$ cat src/rtl/wave_meas_pkg.sv
// Shared types and constants for the wave_meas period/high-time meter.
package wave_meas_pkg;

    localparam int DUTY_W    = 8;
    localparam int CNT_W_DEF = 32;

    typedef enum logic [1:0] {
        ST_IDLE = 2'd0,
        ST_ARM  = 2'd1,
        ST_HIGH = 2'd2,
        ST_LOW  = 2'd3
    } wave_state_e;

endpackage

$ cat src/rtl/wave_meas_div.sv
// Restoring divider producing floor(high*2^DUTY_W/period) one quotient bit per cycle.
// Relies on high < period, so the partial remainder always fits in CNT_W bits.
module wave_meas_div
    import wave_meas_pkg::*;
#(
    parameter int CNT_W = CNT_W_DEF
) (
    input  logic              CLK,
    input  logic              RESET,
    input  logic              start,
    input  logic [CNT_W-1:0]  high,
    input  logic [CNT_W-1:0]  period,
    output logic              busy,
    output logic              done,
    output logic [DUTY_W-1:0] quot
);
    logic [CNT_W-1:0]  rem_q, rem_d;
    logic [CNT_W-1:0]  dvs_q, dvs_d;
    logic [DUTY_W-1:0] quot_q, quot_d;
    logic [3:0]        iter_q, iter_d;
    logic              run_q, run_d;
    logic              done_q, done_d;
    logic [CNT_W:0]    rem_x2;
    logic [CNT_W:0]    rem_diff;

    always_comb begin
        rem_d    = rem_q;
        dvs_d    = dvs_q;
        quot_d   = quot_q;
        iter_d   = iter_q;
        run_d    = run_q;
        done_d   = 1'b0;
        rem_x2   = {rem_q, 1'b0};
        rem_diff = rem_x2 - {1'b0, dvs_q};
        if (start) begin
            rem_d  = high;
            dvs_d  = period;
            quot_d = '0;
            iter_d = '0;
            run_d  = 1'b1;
        end else if (run_q) begin
            if (rem_x2 >= {1'b0, dvs_q}) begin
                rem_d  = rem_diff[CNT_W-1:0];
                quot_d = {quot_q[DUTY_W-2:0], 1'b1};
            end else begin
                rem_d  = rem_x2[CNT_W-1:0];
                quot_d = {quot_q[DUTY_W-2:0], 1'b0};
            end
            iter_d = iter_q + 4'd1;
            if (iter_q == 4'(DUTY_W - 1)) begin
                run_d  = 1'b0;
                done_d = 1'b1;
            end
        end
    end

    always_ff @(posedge CLK or negedge RESET) begin
        if (!RESET) begin
            rem_q  <= '0;
            dvs_q  <= '0;
            quot_q <= '0;
            iter_q <= '0;
            run_q  <= 1'b0;
            done_q <= 1'b0;
        end else begin
            rem_q  <= rem_d;
            dvs_q  <= dvs_d;
            quot_q <= quot_d;
            iter_q <= iter_d;
            run_q  <= run_d;
            done_q <= done_d;
        end
    end

    // Busy also covers the done cycle so the owner can consume quot before a restart.
    assign busy = run_q | done_q;
    assign done = done_q;
    assign quot = quot_q;

endmodule

$ cat src/rtl/wave_meas.sv
// wave_meas: continuous period / high-time meter for an asynchronous input.
// Define WAVE_MEAS_DUTY_CODE_EN to add the duty_code divider (adds 9 cycles latency).
module wave_meas
    import wave_meas_pkg::*;
#(
    parameter int          CNT_W   = CNT_W_DEF,
    parameter int unsigned TIMEOUT = 32'hFFFF_FFFF
) (
    input  logic              CLK,
    input  logic              RESET,
    input  logic              sig_in,
    input  logic              enable,
    input  logic              meas_ack,
    output logic [CNT_W-1:0]  meas_period,
    output logic [CNT_W-1:0]  meas_high,
    output logic [DUTY_W-1:0] duty_code,
    output logic              meas_valid,
    output logic              overrun,
    output logic              timeout,
    output wave_state_e       state_dbg
);
    localparam logic [CNT_W-1:0] TIMEOUT_C = CNT_W'(TIMEOUT);
    localparam logic [CNT_W-1:0] ONE       = CNT_W'(1);

    logic        sync1_q, sync1_d, sync2_q, sync2_d, sync3_q, sync3_d;
    logic        rise, fall;
    wave_state_e state_q, state_d;
    logic [CNT_W-1:0] period_q, period_d, high_q, high_d;
    logic        cmpl, to_hit;
    logic        timeout_q, timeout_d;
    logic        cap_vld_q, cap_vld_d;
    logic [CNT_W-1:0] cap_period_q, cap_period_d, cap_high_q, cap_high_d;

    always_comb begin
        sync1_d = sig_in;
        sync2_d = sync1_q;
        sync3_d = sync2_q;
        rise    = sync2_q & ~sync3_q;
        fall    = ~sync2_q & sync3_q;
    end

    // A completing rise latches the running counts and reloads to 1, so no period is lost.
    always_comb begin
        state_d  = state_q;
        period_d = period_q;
        high_d   = high_q;
        cmpl     = 1'b0;
        to_hit   = 1'b0;
        if (!enable) begin
            state_d  = ST_IDLE;
            period_d = '0;
            high_d   = '0;
        end else begin
            case (state_q)
                ST_IDLE: state_d = ST_ARM;
                ST_ARM: begin
                    if (rise) begin
                        state_d  = ST_HIGH;
                        period_d = ONE;
                        high_d   = ONE;
                    end
                end
                ST_HIGH: begin
                    if (period_q >= TIMEOUT_C) begin
                        to_hit   = 1'b1;
                        state_d  = ST_ARM;
                        period_d = '0;
                        high_d   = '0;
                    end else if (fall) begin
                        state_d  = ST_LOW;
                        period_d = period_q + ONE;
                    end else begin
                        period_d = period_q + ONE;
                        high_d   = high_q + ONE;
                    end
                end
                ST_LOW: begin
                    if (period_q >= TIMEOUT_C) begin
                        to_hit   = 1'b1;
                        state_d  = ST_ARM;
                        period_d = '0;
                        high_d   = '0;
                    end else if (rise) begin
                        cmpl     = 1'b1;
                        state_d  = ST_HIGH;
                        period_d = ONE;
                        high_d   = ONE;
                    end else begin
                        period_d = period_q + ONE;
                    end
                end
                default: state_d = ST_IDLE;
            endcase
        end
        timeout_d    = to_hit;
        cap_vld_d    = cmpl;
        cap_period_d = cmpl ? period_q : cap_period_q;
        cap_high_d   = cmpl ? high_q : cap_high_q;
    end

    always_ff @(posedge CLK or negedge RESET) begin
        if (!RESET) begin
            sync1_q      <= 1'b0;
            sync2_q      <= 1'b0;
            sync3_q      <= 1'b0;
            state_q      <= ST_IDLE;
            period_q     <= '0;
            high_q       <= '0;
            timeout_q    <= 1'b0;
            cap_vld_q    <= 1'b0;
            cap_period_q <= '0;
            cap_high_q   <= '0;
        end else begin
            sync1_q      <= sync1_d;
            sync2_q      <= sync2_d;
            sync3_q      <= sync3_d;
            state_q      <= state_d;
            period_q     <= period_d;
            high_q       <= high_d;
            timeout_q    <= timeout_d;
            cap_vld_q    <= cap_vld_d;
            cap_period_q <= cap_period_d;
            cap_high_q   <= cap_high_d;
        end
    end

    logic             latch, drop;
    logic [CNT_W-1:0] new_period, new_high;

`ifdef WAVE_MEAS_DUTY_CODE_EN
    logic              div_busy, div_done, div_start;
    logic [DUTY_W-1:0] div_quot;
    logic [DUTY_W-1:0] duty_q, duty_d;
    logic [CNT_W-1:0]  hold_period_q, hold_period_d, hold_high_q, hold_high_d;

    // Completions arriving while the divider is still working are discarded.
    always_comb begin
        div_start     = cap_vld_q & ~div_busy;
        drop          = cap_vld_q & div_busy;
        latch         = div_done;
        hold_period_d = div_start ? cap_period_q : hold_period_q;
        hold_high_d   = div_start ? cap_high_q : hold_high_q;
        new_period    = hold_period_q;
        new_high      = hold_high_q;
        duty_d        = div_done ? div_quot : duty_q;
    end

    always_ff @(posedge CLK or negedge RESET) begin
        if (!RESET) begin
            hold_period_q <= '0;
            hold_high_q   <= '0;
            duty_q        <= '0;
        end else begin
            hold_period_q <= hold_period_d;
            hold_high_q   <= hold_high_d;
            duty_q        <= duty_d;
        end
    end

    wave_meas_div #(.CNT_W(CNT_W)) u_div (
        .CLK    (CLK),
        .RESET  (RESET),
        .start  (div_start),
        .high   (cap_high_q),
        .period (cap_period_q),
        .busy   (div_busy),
        .done   (div_done),
        .quot   (div_quot)
    );

    assign duty_code = duty_q;
`else
    always_comb begin
        latch      = cap_vld_q;
        drop       = 1'b0;
        new_period = cap_period_q;
        new_high   = cap_high_q;
    end

    assign duty_code = '0;
`endif

    // meas_valid/meas_ack: a result stays valid until a cycle with meas_ack=1; a new
    // result latching in that same cycle keeps it valid. Unacked overwrite sets overrun.
    logic             meas_valid_q, meas_valid_d, overrun_q, overrun_d;
    logic [CNT_W-1:0] meas_period_q, meas_period_d, meas_high_q, meas_high_d;

    always_comb begin
        meas_period_d = latch ? new_period : meas_period_q;
        meas_high_d   = latch ? new_high : meas_high_q;
        meas_valid_d  = (meas_valid_q & ~meas_ack) | latch;
        overrun_d     = meas_ack ? 1'b0 : (overrun_q | (latch & meas_valid_q) | drop);
    end

    always_ff @(posedge CLK or negedge RESET) begin
        if (!RESET) begin
            meas_period_q <= '0;
            meas_high_q   <= '0;
            meas_valid_q  <= 1'b0;
            overrun_q     <= 1'b0;
        end else begin
            meas_period_q <= meas_period_d;
            meas_high_q   <= meas_high_d;
            meas_valid_q  <= meas_valid_d;
            overrun_q     <= overrun_d;
        end
    end

    assign meas_period = meas_period_q;
    assign meas_high   = meas_high_q;
    assign meas_valid  = meas_valid_q;
    assign overrun     = overrun_q;
    assign timeout     = timeout_q;
    assign state_dbg   = state_q;

endmodule

$ cat config.mk
export PLATFORM = ihp-sg13g2
export DESIGN_NAME = wave_meas
export DESIGN_NICKNAME = d
export VERILOG_FILES = /design/src/rtl/wave_meas_pkg.sv /design/src/rtl/wave_meas_div.sv /design/src/rtl/wave_meas.sv
export SDC_FILE = /design/constraint.sdc
export NUM_CORES = 1
export LEC_CHECK = 0
export ABC_AREA = 1
export BUFFER_PORTS_ARGS = -buffer_cell sg13g2_buf_2
export CAP_MARGIN = 40
export CELL_PAD_IN_SITES_DETAIL_PLACEMENT = 1
export CELL_PAD_IN_SITES_GLOBAL_PLACEMENT = 1
export CORE_MARGIN = 20
export CORE_UTILIZATION = 48
export CTS_CLUSTER_DIAMETER = 100
export DETAILED_ROUTE_END_ITERATION = 6
export PLACE_DENSITY_LB_ADDON = 0.05
export SYNTH_ARGS = -nofsm -noshare
export SYNTH_HDL_FRONTEND = slang
export SYNTH_SLANG_ARGS = --single-unit
$ cat constraint.sdc
create_clock -name CLK -period 2.6 [get_ports CLK]
set_clock_uncertainty 0.1 [all_clocks]
set_input_delay 0.52 -clock CLK [delete_from_list [all_inputs] [get_ports CLK]]
set_output_delay 0.52 -clock CLK [all_outputs]
set_load 0.1 [all_outputs]
Word level (Yosys, flattened, before mapping)
Cells that the tools add are included.
{"block": "classes", "add_sub_neg": 2, "magnitude_cmp": 1, "eq_ne": 7, "muxes": 26, "n_bitwise": 9, "reduce_logical": 4}
{"cell": "two-way mux 32 bit", "n": 10}
{"cell": "case mux 32 bit (3 select lines)", "n": 2}
{"cell": "adder 32 x 1 -> 32 bit (second input constant)", "n": 2}
{"cell": "greater-or-equal comparator 32 bit (second input constant)", "n": 1}
{"cell": "two-way mux 2 bit", "n": 5}
{"cell": "two-way mux 1 bit", "n": 8}
{"cell": "inequality test 4 bit (second input constant)", "n": 2}
{"cell": "case mux 2 bit (4 select lines)", "n": 1}
{"cell": "AND 1 bit", "n": 4}
{"cell": "equality test 2 bit (second input constant)", "n": 2}
{"cell": "inequality test 4 x 1 -> 1 bit (second input constant)", "n": 1}
{"cell": "AND reduction 2 bit", "n": 2}
{"cell": "inequality test 3 bit (second input constant)", "n": 1}
{"cell": "NOT 1 bit", "n": 3}
{"cell": "equality test 2 x 1 -> 1 bit (second input constant)", "n": 1}
{"cell": "zero test 2 bit", "n": 1}
{"cell": "OR 1 bit", "n": 2}
{"cell": "OR reduction 2 bit", "n": 1}
{"block": "word_totals", "ff_bits": 201, "in_bits": 5, "elab_cells": 63}

Longest topological paths before layout
Gate-level depths: netlist of the first run.
{"block": "logic_depth", "depth_word": 6, "ltp_mapped": 17, "depth_no_buf": 17}

Worst setup path before layout of the first run
Ideal clock, no wire load.
{"block": "synth_path", "path_type": "register to register", "start": "register period_q[0]", "end": "register high_q[14]", "setup_ns": 0.122, "t_arrival_ns": 1.860, "required_time_ns": 2.378, "setup_slack_ns": 0.518, "path_stages_with_launch": 18, "synth_period_minus_slack_ns": 2.082, "path_cell_list": "dfrbpq_1 nand2_1 nor3_2 nand4_1 nor3_2 nand4_1 nor3_2 nand4_1 buf_2 nand2_1 buf_8 inv_2 nand2_2 inv_2 buf_4 nand2_1 nor2b_1 a21oi_1"}
{"block": "synth_between", "elab_chain_cells": 4, "elab_cells_between_ends": 7}
{"element": "start: declaration", "line_no": "wave_meas.sv:28", "rtl": "logic [CNT_W-1:0] period_q, period_d, high_q, high_d;"}
{"element": "start signal: assignment", "line_no": "wave_meas.sv:118", "rtl": "period_q <= period_d;"}
{"element": "greater-or-equal comparator 32 bit (*)", "line_no": "wave_meas.sv:64, wave_meas.sv:78"}
{"element": "two-way mux 32 bit (on tied branches)", "line_no": "wave_meas.sv:78, wave_meas.sv:64"}
{"element": "case mux 32 bit (3 select lines)", "line_no": "wave_meas.sv:54", "rtl": "case (state_q)"}
{"element": "two-way mux 32 bit", "line_no": "wave_meas.sv:49", "rtl": "if (!enable) begin"}
{"element": "end signal: assignment", "line_no": "wave_meas.sv:119", "rtl": "high_q <= high_d;"}
{"element": "end: declaration", "line_no": "wave_meas.sv:28"}
Mark *: on every way between the ends. The rest lies on a longest branch, timed or not.
A chain may end at the register's enable or synchronous reset.

Final worst setup path of the first run
{"block": "layout_path", "start": "register period_q[0]", "end": "register state_q[0], in the netlist state_dbg[0]"}
{"block": "layout_between", "elab_chain_cells": 4, "elab_cells_between_ends": 6}
{"element": "greater-or-equal comparator 32 bit (*)", "line_no": "wave_meas.sv:64, wave_meas.sv:78"}
{"element": "two-way mux 2 bit (on tied branches)", "line_no": "wave_meas.sv:78, wave_meas.sv:64"}
{"element": "case mux 2 bit (4 select lines)", "line_no": "wave_meas.sv:54"}
{"element": "two-way mux 2 bit", "line_no": "wave_meas.sv:49"}
{"element": "end signal: assignment", "line_no": "wave_meas.sv:117", "rtl": "state_q <= state_d;"}
{"element": "end: declaration", "line_no": "wave_meas.sv:27", "rtl": "wave_state_e state_q, state_d;"}
Marked as above.

==> summary.txt, run 1 <==
Run status
  • Status: complete, no violations

STA
  • Measured slew at the worst slew-check pin: approximately 340 ps
  • Slew Viols, Final: 0
  • Period utilization: around nine tenths
  • Worst hold slack: around 90 ps
  • Unrepaired setup endpoints after global routing: false
  • Setup ws final: approximately 240 ps
  • Final setup viols: 0
  • Hold Vio Cnt, Final: 0
  • Fmax: approximately 0.42 GHz
  • Min cycle time layout: between 2000 and 2500 ps
  • Setup TNS: 0 ps
  • Rel. slew slack: 86.3%
  • Max-fanout violation count: 0

Yosys
  • Largest family of logic cells by synthesized area: simple AND/OR/NAND/NOR gates
  • Compound-Gate Fraction of Synth Area: 8.63%
  • Yosys Warn Count: 1
  • Synth Cell Area: between 0.015 and 0.02 mm2
  • Synth cell types: 30
  • Multiplexer share of the synthesized area: a little over 8%
  • XOR/XNOR share of the synthesized area: 0%
  • Mean Syn Cell Area: about 19 um2
  • Register bit total from synthesis: 201
  • Cells after Synth: 847
  • Sequential share of the synthesized area: around 62%
  • Simple-Gate Fraction of Synth Area: approximately 15%

Global route
  • Number of global-route vias before repair: 6946
  • GRT Residual Overflow: 0
  • Pin count of the biggest net entering global routing: 9
  • Tot GR Track Use: ~7.9%
  • First-pass GRT wire length: approximately 46000 um
  • Initial antenna violation count: 0

Die
  • Die area: ~0.049 mm2
  • N_taps: 0
  • Area of the core: around 0.032 mm2
  • Die Y: about 220 um
  • IO Count: around 80
  • Die X: around 220 um
  • Starting Density: 49.1%
  • Site Rows: 47

Clock network
  • Cts hold-fix bufs: 0
  • Root buf cell: buf_8
  • Clk sinks: ~200
  • Worst-Skew Late Latency: ~300 ps
  • CTS clk-pin slew, worst paths: around 30 ps
  • CTS Buffer Depth: 3
  • CTS Buf Count: 31
  • H-tree depth: 2
  • CTS tree: built

Drt
  • WL per Instance: between 20 and 30 um
  • WL final: 28900 um
  • Via Count: between 6000 and 7000
  • Avg Vias per Cell: between 6 and 7
  • TritonRoute pass-1 iters: 4
  • Remaining DRCs: 0
  • 1st-iter DRT viols: just under 200
  • Final ANT Viol Nets: 0

Finish
  • Fill cell count: 1945
  • Share of cells above drive strength 1: about 15%
  • Layout Nets: 1035
  • Area grow syn2layout: 17.3%
  • # diodes: 0
  • Final Util: 57.6%

Placement
  • I/O Buffers: between 70 and 80
  • Final HPWL DP: 22100 um
  • DP Worst Slack: 175 ps
  • Final Wtd Congestion: approximately 0.49

Setup path
  • CP Capture Type: flop
  • Worst setup SP type: flop
  • RR Endpoint: state_dbg[0]
  • CP Class: reg2reg
  • Maximum fanout along the worst path: 5
  • R2R setup slack: 240 ps
  • Worst Path Required: between 2000 and 3000 ps
  • Worst r2r path cells: 17
  • Reg2reg start: period_q[0]
  • WP data arrival: approximately 2400 ps

Worst hold path
  • Cell depth of the worst min-delay path: 0
  • Worst hold path startpoint: sync1_q
  • WHS Endpoint: sync2_q
  • Worst hold path type: reg2reg

Pwr
  • Sw Ratio: 14.8%
  • Sw power: about 1.0 mW
  • Combinational share of power: 2.7%
  • Cell-internal power: around 6 mW
  • Share of power burned in registers: between 50% and 60%
  • PnR Total Power: ~7 mW
  • Pleak: approximately 880 nW
  • Clock share of power: between 30% and 40%
  • Power per cell area: 380 mW/mm2
  • Maximum vdd ir drop: between 10 and 15 mV

Run
  • Max cap viols: 0
[critical path: stages, from the launching register on]
cell and delay, ps:
dfrbpq_1 210, nand2_2 80, nor3_2 130, nand4_1 210, nor3_2 200, nand3_1 140
nor2_1 80, nand2_1 90, nor2_1 90, nand2_1 120, nor2b_2 90, nand2_1 100
nor2_1 120, nand3_1 140, nand2b_1 130, nor2_1 90, nor2_1 60, nor2_1 70
[worst max path at each step]
stage / endpoint / slack [ps] / start / depth (start not counted)
CTS: state_dbg[0] / 130 / period_q[0] / 17
finish: state_dbg[0] / 240 / period_q[0] / 17
detailed placement: high_q[12] / 170 / period_q[0] / 15
global route: high_q[15] / 20 / period_q[6] / 16
floorplan: high_q[14] / 520 / period_q[0] / 17
global placement: high_q[21] / 330 / period_q[0] / 17
[cell type report]
class,count,area [um2],area share [%]
Sequential cell,201,9850,53.2
Multi-Input combinational cell,513,5110,27.6
Timing Repair Buffer,185,1570,8.49
Clock buffer,34,1430,7.74
Inverter,90,501,2.70
Tie cell,8,58.1,0.313
Clock inverter,1,5.44,0.0294
[cells in the final DEF (no fill, tap or decap), types with 5 or more instances in the layout]
cell      count
dfrbpq_1    201
nand2_1     144
buf_1        91
o21ai_1      90
buf_2        88
inv_1        87
mux2_1       72
nor2_1       64
a21oi_1      34
nand3_1      30
buf_16       29
nor3_1       15
nor2b_1      11
nor3_2        8
a221oi_1      8
tielo         8
buf_8         8
nand2_2       7
nand4_1       6
nand2b_1      5
a22oi_1       5
[cells in the mapped netlist]
cell type	number	area [um2]
mux2_1	72	1310
nor4_1	3	32.7
and3_1	2	25.4
inv_2	2	14.5
inv_4	1	10.9
a21oi_2	2	29.0
nand2b_1	5	45.4
nand3_1	30	272
and2_1	1	9.07
a22oi_1	5	54.2
nor3_1	15	136
inv_1	87	474
nor2_2	1	10.9
o21ai_1	90	816
nand4_1	6	65.3
a21oi_1	34	308
buf_1	35	254
a221oi_1	8	116
nor3_2	8	131
nor2_1	64	464
buf_4	2	29.0
buf_2	4	36.3
nand3b_1	1	12.7
nand2_2	5	54.4
dfrbpq_1	201	9850
a21o_1	3	38.1
nor2b_1	12	109
nand2_1	146	1060
buf_8	1	23.6
tielo	1	7.26
[timing repair]
item	in CTS	in global routing
setup buffers	0	13
setup endpoints to repair	0	19
gates resized for setup	0	7
[kinds of logic after synthesis]
kind of cell / after synthesis
AOI/OAI and AO/OA: 142
buffers and inverters: 132
DFF: 201
muxes: 72
other: 1
and+or+nand+nor: 299
[state kept, by name (all words and copies together) (netlist names), 2 cells and up]
signal,cells
cap_high_q,32
cap_period_q,32
state_dbg,2
meas_high,32
period_q,32
meas_period,32
high_q,32
[per-layer routing]
| layer | wire length [um] | share of wire [%] | global-route usage (%) |
|---|---|---|---|
| Metal2 | 15200 | 53 | 18.8 |
| Metal3 | 13500 | 47 | 13.2 |
| Metal4 | 200 | 0.69 | 0.0905 |
| Metal5 | 5 | 0.017 | 0 |
[metrics by stage]
step / cell area (um2) / instances
floorplan: 15800 / 854
global placement: 17000 / 984
detailed placement: 17000 / 984
CTS: 18400 / 1019
global route: 18500 / 1032
finish: 18500 / 1032
[power by group through the flow]
stage                     clock, mW  combinational (mW)  sequential (mW)
after CTS                      2.67               0.187             4.21
final                          2.64               0.191             4.21
after detailed placement          0               0.186             4.25
after global routing           2.78               0.211             4.21
after floorplan                   0              0.0889             4.26
after global placement            0               0.181             4.25
Power figures use the tool's default switching activity.
==> run 2: changes to the inputs <==
--- a/config.mk
+++ b/config.mk
@@ -11,7 +11,8 @@
 export CELL_PAD_IN_SITES_DETAIL_PLACEMENT = 1
 export CELL_PAD_IN_SITES_GLOBAL_PLACEMENT = 1
 export CORE_MARGIN = 20
-export CORE_UTILIZATION = 48
+export CORE_UTILIZATION = 49
+export CTS_BUF_LIST = sg13g2_buf_4 sg13g2_buf_8
 export CTS_CLUSTER_DIAMETER = 100
 export DETAILED_ROUTE_END_ITERATION = 6
 export PLACE_DENSITY_LB_ADDON = 0.05
==> run 2 against run 1 <==
Effect of this change:
- die area fell by 1.7%
- highest routed layer is now Metal4
- register-to-register slack got worse by 50 ps
- sequential share of layout area rose by 1.9 points
- clock power fell by 36%
- non-clock buffer count fell by 2
- cell count fell by 0.19%
- critical path depth did not move
- sequential power barely moved
==> summary.txt, run 2 (synthesis results as in run 1) <==
Global route
  • Tot GR Track Use: 7.99% (was 7.88%)
  • GRT Residual Overflow: 0 (unchanged)
  • First-pass GRT wire length: 46200 um (about the same)
  • Pin count of the biggest net entering global routing: 9 (unchanged)
  • Number of global-route vias before repair: 6996 (was 6946)
  • Initial antenna violation count: 0 (unchanged)

Clock network
  • Clk sinks: 201 (unchanged)
  • CTS clk-pin slew, worst paths: 30 ps (about the same)
  • CTS Buffer Depth: 3 (unchanged)
  • H-tree depth: 2 (unchanged)
  • CTS Buf Count: 31 (unchanged)
  • Root buf cell: buf_8 (unchanged)
  • CTS tree: built (unchanged)
  • Worst-Skew Late Latency: 270 ps (was 300 ps)
  • Cts hold-fix bufs: 0 (unchanged)

Die
  • N_taps: 0 (unchanged)
  • Die Y: 220 um (was 221 um)
  • Die X: 220 um (was 221 um)
  • Starting Density: 50.7% (was 49.1%)
  • Area of the core: 0.0311 mm2 (was 0.0321 mm2)
  • Die area: 0.0482 mm2 (was 0.0490 mm2)
  • IO Count: 82 (unchanged)
  • Site Rows: 46 (was 47)

Finish
  • Most frequent cells in the layout: dfrbpq_1, nand2_1, buf_1 (unchanged)
  • Most common cell after layout, fill and taps aside: dfrbpq_1 (unchanged)
  • Final Util: 57.4% (was 57.6%)
  • Non-filler cells, final: 1030 (was 1032)
  • Share of cells above drive strength 1: 14.2% (was 14.6%)
  • Layout Nets: 1033 (was 1035)
  • # diodes: 0 (unchanged)
  • Area grow syn2layout: 13.2% (was 17.3%)
  • Design Area, Final: 0.0179 mm2 (was 0.0185 mm2)

Pwr
  • Share of power burned in registers: 69.0% (was 59.8%)
  • Sw power: 0.915 mW (was 1.04 mW)
  • Pleak: 817 nW (was 878 nW)
  • Power per cell area: 341 mW/mm2 (was 380 mW/mm2)
  • Clock share of power: 28.0% (was 37.5%)
  • Sw Ratio: 15.0% (was 14.8%)
  • Maximum vdd ir drop: 3.20 mV (was 14.4 mV)
  • Cell-internal power: 5.18 mW (was 6.00 mW)
  • Combinational share of power: 3.1% (was 2.7%)
  • PnR Total Power: 6.10 mW (was 7.04 mW)

STA
  • Period utilization: 92.7% (was 90.9%)
  • Hold Vio Cnt, Final: 0 (unchanged)
  • Min cycle time layout: 2410 ps (was 2360 ps)
  • Max-fanout violation count: 0 (unchanged)
  • Worst hold slack: 95.4 ps (was 92.4 ps)
  • Measured slew at the worst slew-check pin: 313 ps (was 343 ps)
  • Rel. slew slack: 87.5% (was 86.3%)
  • Fmax: 0.415 GHz (was 0.423 GHz)
  • Setup TNS: 0 ps (unchanged)
  • Slew Viols, Final: 0 (unchanged)
  • Setup ws final: 191 ps (was 237 ps)
  • Final setup viols: 0 (unchanged)

Run status
  • Status: complete, no violations (unchanged)

Drt
  • Avg Vias per Cell: 6.16 (was 6.12)
  • Via Count: 6341 (was 6320)
  • Remaining DRCs: 0 (unchanged)
  • Final ANT Viol Nets: 0 (unchanged)
  • WL final: 28800 um (was 28900 um)
  • WL per Instance: 28.0 um (about the same)
  • 1st-iter DRT viols: 206 (was 193)
  • TritonRoute pass-1 iters: 4 (unchanged)

Setup path
  • Maximum fanout along the worst path: 7 (was 5)
  • CP Capture Type: flop (unchanged)
  • CP Class: reg2reg (unchanged)
  • WP data arrival: 2460 ps (was 2440 ps)
  • Worst Path Required: 2650 ps (was 2670 ps)
  • Worst setup SP type: flop (unchanged)

Placement
  • DP Worst Slack: 87.0 ps (was 175 ps)
  • I/O Buffers: 73 (unchanged)
  • Final Wtd Congestion: 0.517 (was 0.495)
  • Cell total after placement: 989 (was 984)
  • Final HPWL DP: 22100 um (about the same)
  • Placed inst area: 0.0170 mm2 (about the same)

Worst hold path
  • Worst hold path type: reg2reg (unchanged)

Run
  • Max cap viols: 0 (unchanged)
[run 2: path summary, 6_finish.rpt]
path	from	endpoint	slack, ps	cells after the start
min in group asynchronous	RESET	meas_high[17]	410	1
hold / removal	sync1_q	sync2_q	100	0
hold reg to reg	sync1_q	sync2_q	100	0
max in group asynchronous	RESET	meas_period[3]	1290	4
setup / recovery	period_q[0]	high_q[12]	190	17
setup reg to reg	period_q[0]	high_q[12]	190	17
[run 2: cell type report]
class | count | area (um2)
tie | 8 | 58.1
sequential | 201 | 9850
multi-input combinational | 513 | 5100
fill | 1995 | 13300
inverter | 90 | 499
clock inverter | 2 | 23.6
clock buffer | 33 | 778
timing repair buffer | 183 | 1570
[run 2: what timing repair did]
item,in CTS,in global routing
endpoints found under the hold margin,0,0
setup endpoints to repair,0,38
gates resized for setup,0,4
setup buffers,0,6
[run 2: critical path: stages (launching register included)]
cell	delay, ps
dfrbpq_1	210
nand2_1	110
nor3_2	150
nand4_1	190
nor3_2	190
nand4_1	130
buf_2	110
nor3_2	80
nand4_1	110
buf_2	140
nand2_1	100
inv_2	50
nand2_2	80
inv_2	90
buf_1	160
nand2_1	60
nor2b_1	130
a21oi_1	80
[run 2: power groups by stage]
stage / Combinational, mW / Sequential [mW] / Clock, mW
6_report: 0.187 / 4.20 / 1.70
5_1_grt: 0.206 / 4.20 / 1.83
4_1_cts: 0.188 / 4.20 / 1.73
3_5_place_dp: 0.186 / 4.25 / 0
3_3_place_gp: 0.181 / 4.25 / 0
2_1_floorplan: 0.0889 / 4.26 / 0
[run 2: routing by layer]
layer	wire length [um]	track usage, %	vias to the layer above	share of wire (%)
Metal1	-	-	3323	-
Metal2	15400	19.8	2955	54
Metal3	13100	12.9	63	45
Metal4	300	0.0458	0	1.0
Metal5	0	0	-	0
==> run 3: changes to the inputs <==
--- a/config.mk
+++ b/config.mk
@@ -13,9 +13,10 @@
 export CORE_MARGIN = 20
 export CORE_UTILIZATION = 49
 export CTS_BUF_LIST = sg13g2_buf_4 sg13g2_buf_8
-export CTS_CLUSTER_DIAMETER = 100
+export CTS_CLUSTER_DIAMETER = 80
 export DETAILED_ROUTE_END_ITERATION = 6
 export PLACE_DENSITY_LB_ADDON = 0.05
 export SYNTH_ARGS = -nofsm -noshare
 export SYNTH_HDL_FRONTEND = slang
+export SYNTH_HIERARCHICAL = 1
 export SYNTH_SLANG_ARGS = --single-unit
==> run 3 against run 2 <==
Effect of this change:
- synthesized area unchanged
- global-route usage decreased by 0.066 points
- maximum frequency decreased by 1.6%
- sequential power about the same
- critical path type unchanged
- non-clock buffer count increased by 1
- via count decreased by 0.50%
- clock power about the same
- largest cell class unchanged
- worst setup slack got worse by 38 ps
- clock-buffer cell count unchanged
- utilization about the same
- largest power group unchanged
==> summary.txt, run 3 <==
Drt
  • Remaining DRCs: 0 (unchanged)
  • Avg Vias per Cell: 6.12 (was 6.16)
  • Via Count: 6309 (was 6341)
  • 1st-iter DRT viols: 226 (was 206)
  • WL per Instance: 27.8 um (was 28.0 um)
  • Final ANT Viol Nets: 0 (unchanged)
  • WL final: 28700 um (was 28800 um)
  • TritonRoute pass-1 iters: 4 (unchanged)

Global route
  • Initial antenna violation count: 0 (unchanged)
  • GRT Residual Overflow: 0 (unchanged)
  • Tot GR Track Use: 7.92% (was 7.99%)
  • Number of global-route vias before repair: 6993 (was 6996)
  • First-pass GRT wire length: 46000 um (was 46200 um)
  • Pin count of the biggest net entering global routing: 9 (unchanged)

Setup path
  • Critical Path End: high_q[27] (was high_q[12])
  • Peak per-stage delay on the critical path: 210 ps (about the same)
  • Worst Path Required: 2640 ps (was 2650 ps)
  • CP Cell Sequence: nand2_1, nor3_2, nand4_1, nor3_2, nand4_1, buf_2, nor3_2, nand4_1, buf_2, nand4_1, nand2_1, buf_2, buf_1, nor2_1, a21oi_1, nor2_1 (was nand2_1, nor3_2, nand4_1, nor3_2, nand4_1, buf_2, nor3_2, nand4_1, buf_2, nand2_1, inv_2, nand2_2, inv_2, buf_1, nand2_1, nor2b_1, a21oi_1)
  • R2R setup slack: 150 ps (was 190 ps)
  • Worst setup SP type: flop (unchanged)
  • WP data arrival: 2490 ps (was 2460 ps)
  • CP Class: reg2reg (unchanged)
  • CP most frequent cell: nand4_1
  • Worst setup path start: period_q[0] (unchanged)
  • RR Endpoint: high_q[27] (was high_q[12])
  • Maximum fanout along the worst path: 7 (unchanged)
  • CP Capture Type: flop (unchanged)
  • Slowest cell on the critical path: dfrbpq_1 (unchanged)
  • Worst r2r path cells: 16 (was 17)
  • Reg2reg start: period_q[0] (unchanged)

Worst hold path
  • Worst hold path startpoint: sync1_q (unchanged)
  • Worst hold path type: reg2reg (unchanged)

Placement
  • Cell total after placement: 989 (unchanged)
  • Final Wtd Congestion: 0.517 (unchanged)
  • Final HPWL DP: 22100 um (unchanged)
  • Placed inst area: 0.0170 mm2 (unchanged)
  • I/O Buffers: 73 (unchanged)

STA
  • Fmax: 0.409 GHz (was 0.415 GHz)
  • Rel. slew slack: 87.4% (was 87.5%)
  • Worst hold slack: 96.0 ps (was 95.4 ps)
  • Hold Vio Cnt, Final: 0 (unchanged)
  • Max-fanout violation count: 0 (unchanged)
  • Min cycle time layout: 2450 ps (was 2410 ps)
  • Measured slew at the worst slew-check pin: 316 ps (was 313 ps)
  • Slew Viols, Final: 0 (unchanged)
  • Final setup viols: 0 (unchanged)
  • Period utilization: 94.1% (was 92.7%)

Clock network
  • CTS clk-pin slew, worst paths: 30 ps (about the same)
  • Clk sinks: 201 (unchanged)
  • H-tree depth: 2 (unchanged)
  • CTS tree: built (unchanged)
  • CTS Buf Count: 31 (unchanged)
  • Worst-Skew Late Latency: 270 ps (about the same)
  • Root buf cell: buf_8 (unchanged)
  • CTS Buffer Depth: 3 (unchanged)
  • Cts hold-fix bufs: 0 (unchanged)

Die
  • Die X: 220 um (unchanged)
  • Die area: 0.0482 mm2 (unchanged)
  • IO Count: 82 (unchanged)
  • Site Rows: 46 (unchanged)
  • Die Y: 220 um (unchanged)
  • Starting Density: 50.7% (unchanged)
  • N_taps: 0 (unchanged)
  • Area of the core: 0.0311 mm2 (unchanged)

Pwr
  • Cell-internal power: 5.18 mW (about the same)
  • Share of power burned in registers: 69.0% (about the same)
  • Maximum vdd ir drop: 3.54 mV (was 3.20 mV)
  • Combinational share of power: 3.1% (about the same)
  • Sw Ratio: 14.9% (was 15.0%)
  • PnR Total Power: 6.09 mW (was 6.10 mW)
  • Power per cell area: 340 mW/mm2 (was 341 mW/mm2)
  • Pleak: 817 nW (about the same)
  • Sw power: 0.907 mW (was 0.915 mW)
  • Clock share of power: 27.9% (was 28.0%)

Yosys
  • Cells after Synth: 847 (unchanged)
  • Synth Flop Type: dfrbpq_1 (unchanged)
  • Post-synth top cells: dfrbpq_1, nand2_1, o21ai_1 (unchanged)
  • Top-count cell post-synth: dfrbpq_1 (unchanged)
  • Yosys top cell by area: dfrbpq_1 (unchanged)
  • Synth cell types: 30 (unchanged)
  • Sequential share of the synthesized area: 62.4% (unchanged)
  • Synth top area cells: dfrbpq_1, mux2_1, nand2_1, o21ai_1, inv_1 (unchanged)
  • Mean Syn Cell Area: 18.6 um2 (unchanged)
  • Register bit total from synthesis: 201 (unchanged)
  • Top cell type's share of synthesized area: 62.4% (unchanged)
  • Yosys Warn Count: 3 (was 1)
  • Synth Cell Area: 0.0158 mm2 (unchanged)

Finish
  • Most common cell after layout, fill and taps aside: dfrbpq_1 (unchanged)
  • Design Area, Final: 0.0179 mm2 (about the same)
  • Layout Nets: 1034 (was 1033)
  • Most frequent cells in the layout: dfrbpq_1, nand2_1, buf_1 (unchanged)
  • Non-filler cells, final: 1031 (was 1030)
  • Area grow syn2layout: 13.3% (was 13.2%)
  • Share of cells above drive strength 1: 14.1% (was 14.2%)
  • # diodes: 0 (unchanged)
  • Final Util: 57.5% (was 57.4%)

Run status
  • Status: complete, no violations (unchanged)

Run
  • Max cap viols: 0 (unchanged)
-- run 3: cell counts after synthesis --
Identical to the previous run, type by type.
-- run 3: kinds of logic (layout without fill, tap and decap cells) --
family | count (synthesis) | count (layout) | synth area share, %
AND/OR/NAND/NOR | 299 | 299 | 15.4
AO/OA/AOI/OAI | 142 | 142 | 8.63
other | 1 | 8 | 0.0460
buffers and inverters | 132 | 309 | 5.33
multiplexers | 72 | 72 | 8.27
flip-flops | 201 | 201 | 62.4
-- run 3: cell type report --
cell class              count  area [um2]
clock buffers              33         778
clock inverters             2        23.6
fillers                  2001       13200
inverters                  90         499
multi-input cells         513        5100
flip-flops and latches    201        9850
tie cells                   8        58.1
repair buffers            184        1580
-- run 3: worst min path at each step --
stage | endpoint | cells after the start | slack (ps)
6_report | sync2_q | 0 | 100
5_1_grt | sync2_q | 0 | 100
4_1_cts | sync2_q | 0 | 100
3_5_place_dp | sync2_q | 0 | 90
3_3_place_gp | sync2_q | 0 | 90
2_1_floorplan | sync2_q | 0 | 80
-- run 3: power groups by stage --
stage / combinational [mW] / sequential [mW] / clock [mW]
2_1_floorplan: 0.0889 / 4.26 / 0
3_3_place_gp: 0.181 / 4.25 / 0
3_5_place_dp: 0.186 / 4.25 / 0
4_1_cts: 0.187 / 4.20 / 1.73
5_1_grt: 0.205 / 4.20 / 1.83
6_report: 0.186 / 4.20 / 1.70
-- run 3: per-layer routing --
metal / vias up / routed length (um) / track usage [%]
Metal5: - / 0 / 0
Metal4: 0 / 345 / 0.0458
Metal3: 62 / 13100 / 12.8
Metal2: 2921 / 15300 / 19.6
Metal1: 3326 / - / -
-- run 3: critical path, delay by kind of cell, from the launching register on --
| kind | cells | cell delay (ps) |
|---|---|---|
| DFF | 1 | 210 |
| buffers and inverters | 4 | 550 |
| and+or+nand+nor | 11 | 1360 |
| AOI/OAI and AO/OA | 1 | 100 |
-- run 3: timing repair --
| item | 4_1_cts | 5_1_grt |
|---|---|---|
| setup endpoints to repair | 0 | 32 |
| setup buffers | 0 | 7 |
| gates resized for setup | 0 | 3 |
-- run 3: per-stage QoR --
stage | TNS [ps] | setup WS [ps]
final | 0 | 153
after global routing | -107 | -30.6
after CTS | 0 | 59.5
after detailed placement | 0 | 87.0
after global placement | 0 | 299
after floorplan | 0 | 518
